## src/rtl/mul_pkg.sv

```systemverilog
// Shared types for the EX-stage multiply unit: op encoding, depth limit and
// operand-extension rules.
package mul_pkg;

  localparam int unsigned MUL_MAX_STAGES = 8;

  typedef enum logic [1:0] {
    MUL_LO  = 2'b00,
    MUL_HSS = 2'b01,
    MUL_HSU = 2'b10,
    MUL_HUU = 2'b11
  } mul_op_t;

  // rs1 is treated as signed for MULH and MULHSU.
  function automatic logic mulSignA(input mul_op_t op);
    return (op == MUL_HSS) || (op == MUL_HSU);
  endfunction

  // rs2 is treated as signed for MULH only.
  function automatic logic mulSignB(input mul_op_t op);
    return (op == MUL_HSS);
  endfunction

endpackage

```

## src/rtl/mul_pipe_stage.sv

```systemverilog
// One multiply pipeline register: valid bit plus payload, held on stall,
// valid cleared on flush.
module mul_pipe_stage #(
  parameter type T = logic
) (
  input  logic clock,
  input  logic reset,
  input  logic stall,
  input  logic flush,
  input  logic inValid,
  input  T     inData,
  output logic outValid,
  output T     outData
);

  // Flush only kills the valid bit; the payload is don't-care once invalid.
  always_ff @(posedge clock or posedge reset) begin
    if (reset) begin
      outValid <= 1'b0;
      outData  <= '0;
    end else if (flush) begin
      outValid <= 1'b0;
    end else if (!stall) begin
      outValid <= inValid;
      if (inValid) begin
        outData <= inData;
      end
    end
  end

endmodule

```

## src/rtl/pipelined_mul_unit.sv

```systemverilog
// RV32M multiply unit for EX: MUL/MULH/MULHSU/MULHU over a STAGES-deep pipe,
// honouring the global stall and branch/exception flush.
module pipelined_mul_unit
  import mul_pkg::*;
#(
  parameter int unsigned XLEN      = 32,
  parameter int unsigned STAGES    = 3,
  parameter int unsigned TAG_W     = 5,
  parameter int unsigned PIPELINED = 1
) (
  input  logic             clock,
  input  logic             reset,
  input  logic             in_valid,
  output logic             in_ready,
  input  logic [1:0]       in_op,
  input  logic [XLEN-1:0]  in_a,
  input  logic [XLEN-1:0]  in_b,
  input  logic [TAG_W-1:0] in_tag,
  input  logic             stall,
  input  logic             flush,
  output logic             out_valid,
  output logic [XLEN-1:0]  out_result,
  output logic [TAG_W-1:0] out_tag,
  output logic             busy
);

  localparam int unsigned PW = 2 * XLEN + 2;

  // Sized from the module parameters, so it lives here rather than in the
  // package. data is {a_ext, b_ext} in stage 1 and the product afterwards;
  // both are PW bits wide.
  typedef struct packed {
    mul_op_t          op;
    logic [TAG_W-1:0] tag;
    logic [PW-1:0]    data;
  } mul_stage_t;

  mul_stage_t        stageQ [STAGES];
  logic [STAGES-1:0] stageValid;
  mul_stage_t        issueData;
  mul_op_t           inOp;
  logic              accept;
  logic [XLEN:0]     aExt;
  logic [XLEN:0]     bExt;
  logic signed [PW-1:0] opA;
  logic signed [PW-1:0] opB;
  logic signed [PW-1:0] product;
  logic [PW-1:0]     lastData;
  logic              unusedTop;

  assign busy      = |stageValid;
  assign in_ready  = !reset && !stall && !flush && ((PIPELINED != 0) || !busy);
  assign accept    = in_valid && in_ready;
  assign inOp      = mul_op_t'(in_op);
  assign out_valid = stageValid[STAGES-1];
  assign out_tag   = stageQ[STAGES-1].tag;

  always_comb begin
    aExt      = {mulSignA(inOp) & in_a[XLEN-1], in_a};
    bExt      = {mulSignB(inOp) & in_b[XLEN-1], in_b};
    issueData = '{op: inOp, tag: in_tag, data: {aExt, bExt}};
  end

  // The PW-bit product of two sign-extended XLEN+1 operands is exact, so a
  // plain truncating multiply at PW width is sufficient.
  always_comb begin
    opA      = PW'($signed(stageQ[0].data[PW-1:XLEN+1]));
    opB      = PW'($signed(stageQ[0].data[XLEN:0]));
    product  = opA * opB;
    lastData = (STAGES == 1) ? product : stageQ[STAGES-1].data;
    if (stageQ[STAGES-1].op == MUL_LO) begin
      out_result = lastData[XLEN-1:0];
    end else begin
      out_result = lastData[2*XLEN-1:XLEN];
    end
  end

  assign unusedTop = ^lastData[PW-1:2*XLEN];

  for (genvar i = 0; i < STAGES; i++) begin : gStage
    mul_stage_t dIn;
    logic       vIn;

    if (i == 0) begin : gIssue
      assign vIn = accept;
      assign dIn = issueData;
    end else if (i == 1) begin : gProduct
      assign vIn = stageValid[0];
      assign dIn = '{op: stageQ[0].op, tag: stageQ[0].tag, data: product};
    end else begin : gCarry
      assign vIn = stageValid[i-1];
      assign dIn = stageQ[i-1];
    end

    mul_pipe_stage #(
      .T(mul_stage_t)
    ) uStage (
      .clock   (clock),
      .reset   (reset),
      .stall   (stall),
      .flush   (flush),
      .inValid (vIn),
      .inData  (dIn),
      .outValid(stageValid[i]),
      .outData (stageQ[i])
    );
  end

endmodule

```

## config.mk

```make
export PLATFORM = asap7
export DESIGN_NAME = pipelined_mul_unit
export DESIGN_NICKNAME = d
export VERILOG_FILES = /design/src/rtl/mul_pkg.sv /design/src/rtl/mul_pipe_stage.sv /design/src/rtl/pipelined_mul_unit.sv
export SDC_FILE = /design/constraint.sdc
export NUM_CORES = 2
export LEC_CHECK = 0
export ABC_AREA = 1
export BUFFER_PORTS_ARGS = -buffer_cell BUFx2_ASAP7_75t_R
export CAP_MARGIN = 10
export CORE_ASPECT_RATIO = 1.25
export CORE_MARGIN = 1
export CORE_UTILIZATION = 65
export CORNER = BC
export CTS_CLUSTER_SIZE = 24
export DETAILED_ROUTE_END_ITERATION = 10
export GPL_TIMING_DRIVEN = 0
export MAX_ROUTING_LAYER = M5
export PLACE_DENSITY = 0.95
export SLEW_MARGIN = 20
export SYNTH_ARGS = -nofsm -noshare
export SYNTH_HDL_FRONTEND = slang
export SYNTH_SLANG_ARGS = --single-unit
```

## constraint.sdc

```tcl
# times in ps, capacitances in fF
create_clock -name clock -period 1060 [get_ports clock]
set_input_delay 212 -clock clock [delete_from_list [all_inputs] [get_ports clock]]
set_output_delay 212 -clock clock [all_outputs]
set_load 1 [all_outputs]
```

==> metrics.md <==
| Metric | Value |
|---|---|
| I/O Pins | `116` |
| Share of cells above drive strength 1 | `15.5%` |
| Worst-skew pair later-pin latency | `72 ps` |
| Largest area contributor in the synthesized netlist | `FAx1` |
| Post-route ant nets | `0` |
| Clk buf depth | `3` |
| Fin crit share | `89.4%` |
| Post-Syn Area | `684 um^2` |
| Critical Path Start Type | `register` |
| Clk slew on worst S/H paths | `15 ps` |
| TritonCTS Sinks | `218` |
| Nets | `7,849` |
| Setup bufs post-CTS | `0` |
| Worst path required time | `1114 ps` |
| Post-CTS Hold Buffers | `0` |
| Gr usage total | `26.0%` |
| Synthesized flop and latch total | `218` |
| Overflow after GRT | `0` |
| Slew Limit Headroom | `39.2%` |
| Average size of a mapped cell | `0.108 um^2` |
| Detail Placement HPWL | `16.6 mm` |
| WL M3 | `10.0 mm` |
| Tmin final | `947 ps` |
| Critical path peak fanout | `10` |
| I/O Buffers | `115` |
| Area contributors post-synth | `FAx1 (32%), NOR2x1 (17%), INVx1 (13%)` |
| Routability congestion estimate | `0.822` |
| Total iterations of the first detailed-routing run | `7` |
| Final hold violations | `0` |
| Post-Syn Instances | `6,339` |
| H-tree levels | `1` |
| Path type of the worst setup path | `reg2reg` |
| Worst r2r path cells | `29` |
| CTS buffer count | `14` |
| RSZ-0062 raised after global routing | `no` |
| Final Slew Violations | `0` |
| Via-per-instance ratio | `7.48` |
| Vias in the first global route | `51,700` |
| Area grow syn2layout | `5.05%` |
| FMAX | `1060 MHz` |
| Yosys synthesis warning count | `1` |
| M2 WL | `3.57 mm` |
| Setup_tns | `0 ps` |
| Worst reg2reg startpoint | `gStage[0].uStage.outData[65]` |
| Critical path capture point | `gStage[1].uStage.outData[63]` |
| R2R Setup Slk | `113 ps` |
| Post-synthesis cell type count | `36` |
| CORE AREA | `1050 um^2` |
| Via Count | `52,600` |
| Antenna Cells | `0` |
| Critical path arrival | `1001 ps` |
| Die footprint | `1190 um^2` |
| Slowest-stage cell, CP | `FAx1` |
| Post-synth top flop | `DFFASRHQNx1` |
| WL/cell | `2.77 um` |
| Setup crit end kind | `register` |
| Worst Setup SP | `gStage[0].uStage.outData[65]` |
| MaxCap Viol Count | `0` |
| CTS root buffer | `BUFx8` |
| Sequential fraction of the synthesis area | `12.1%` |
| Largest net degree at the start of global routing | `45` |
| Status | `complete, no violations` |
| Cell with the most instances after synthesis | `INVx1` |
| Die W | `31.0 um` |
| Initial Utilization | `65.4%` |
| CTS tree | `built` |
| # rows | `134` |
| M4 Routed Length | `3.95 mm` |
| 1st-iter DRT viols | `1,555` |
| Number of gates resized after CTS | `0` |
| Post-synth top cells | `INVx1 (2,044), NOR2x1 (1,308), FAx1 (1,081)` |
| Hold crit path type | `reg2reg` |
| Die H | `38.3 um` |
| Synth top area share | `32.2%` |
| Final WL | `19.5 mm` |
| Clock skew | `9.83 ps` |
| Post-synthesis async set-or-reset flop share | `100%` |
| DR top layer | `M5` |
| DRC violations left | `0` |
| Worst-margin pin slew | `195 ps` |
| Worst R2R End | `gStage[1].uStage.outData[63]` |
| Count of final setup violators | `0` |
| First-pass GRT wire length | `29.3 mm` |
| Max stage delay on crit path | `95 ps` |
-- through the flow --
stage	hold WS [ps]	setup slack (ps)	area, um^2	utilization, %	std cells
floorplan	36.8	110	694	-	6556
global placement	37.4	-49.6	712	68.0	7007
detailed placement	38.3	139	714	68.2	7012
CTS	33.7	132	719	68.7	7034
global route	34.8	95.4	719	68.7	7034
finish	35.3	113	719	68.7	7034
-- worst max-delay path, delay by kind of cell, from the launching register on --
kind	cells	cell delay, ps
adders and majority gates	7	345
xor gates and xnor gates	3	87
and+or+nand+nor	1	23
buffers and inverters	10	258
AOI/OAI and AO/OA	8	145
DFF	1	56
-- logic make-up after synthesis --
kind of cell,share of synthesized area (%)
AOI/OAI and AO/OA,9.14
xor gates and xnor gates,7.94
adders and majority gates,32.3
buffers and inverters,16.5
DFF,12.1
other,0.00639
and+or+nand+nor,22.1
-- area by class of cell --
| class | instances | area [um^2] |
|---|---|---|
| well taps | 336 | 9.80 |
| tie cells | 218 | 9.54 |
| clock inverters | 3 | 0.306 |
| plain buffers | 313 | 23.1 |
| multi-input cells | 3761 | 489 |
| flip-flops and latches | 218 | 82.6 |
| repair buffers | 120 | 9.99 |
| clock buffers | 19 | 4.97 |
| inverters | 2046 | 89.6 |
| fillers | 3707 | 328 |
-- how the worst min path moves through the flow --
stage                                 startpoint                            to  cells past startpoint
CTS                 gStage[1].uStage.outData[49]  gStage[2].uStage.outData[49]                      1
global route        gStage[0].uStage.outData[67]  gStage[1].uStage.outData[67]                      1
finish              gStage[0].uStage.outData[67]  gStage[1].uStage.outData[67]                      1
detailed placement  gStage[1].uStage.outData[52]  gStage[2].uStage.outData[52]                      1
global placement    gStage[1].uStage.outData[48]  gStage[2].uStage.outData[48]                      1
floorplan           gStage[1].uStage.outData[71]  gStage[2].uStage.outData[71]                      1
-- cells in the final DEF (no fill, tap or decap), drive strengths merged, types with 5 or more instances in the layout --
cell type and count:
AO32 15, BUF 452, OR2 8, INV 2049, TIEHI 218, NOR2 1312
NAND3 5, XNOR2 46, XOR2 292, AND2 193, OA21 43, FA 1081
AOI21 81, OAI21 119, NAND2 174, AND3 23, AOI221 6, AO21 343
DFFASRHQN 218
-- sequential cells by signal, summed over array words and instances (netlist names) --
signal	count
gStage.uStage.outData	215
gStage.uStage.outValid	3
-- per-layer routing --
metal  vias up  track usage (%)
M5           0             9.89
M6           0                -
M1       15700                -
M4        1611             7.77
M3        7136             44.0
M7           -                -
M2       28100             35.9
Power is left out: the tool's default activity adds up to more than one toggle a clock period on the data nets, which glitch-free logic cannot reach.
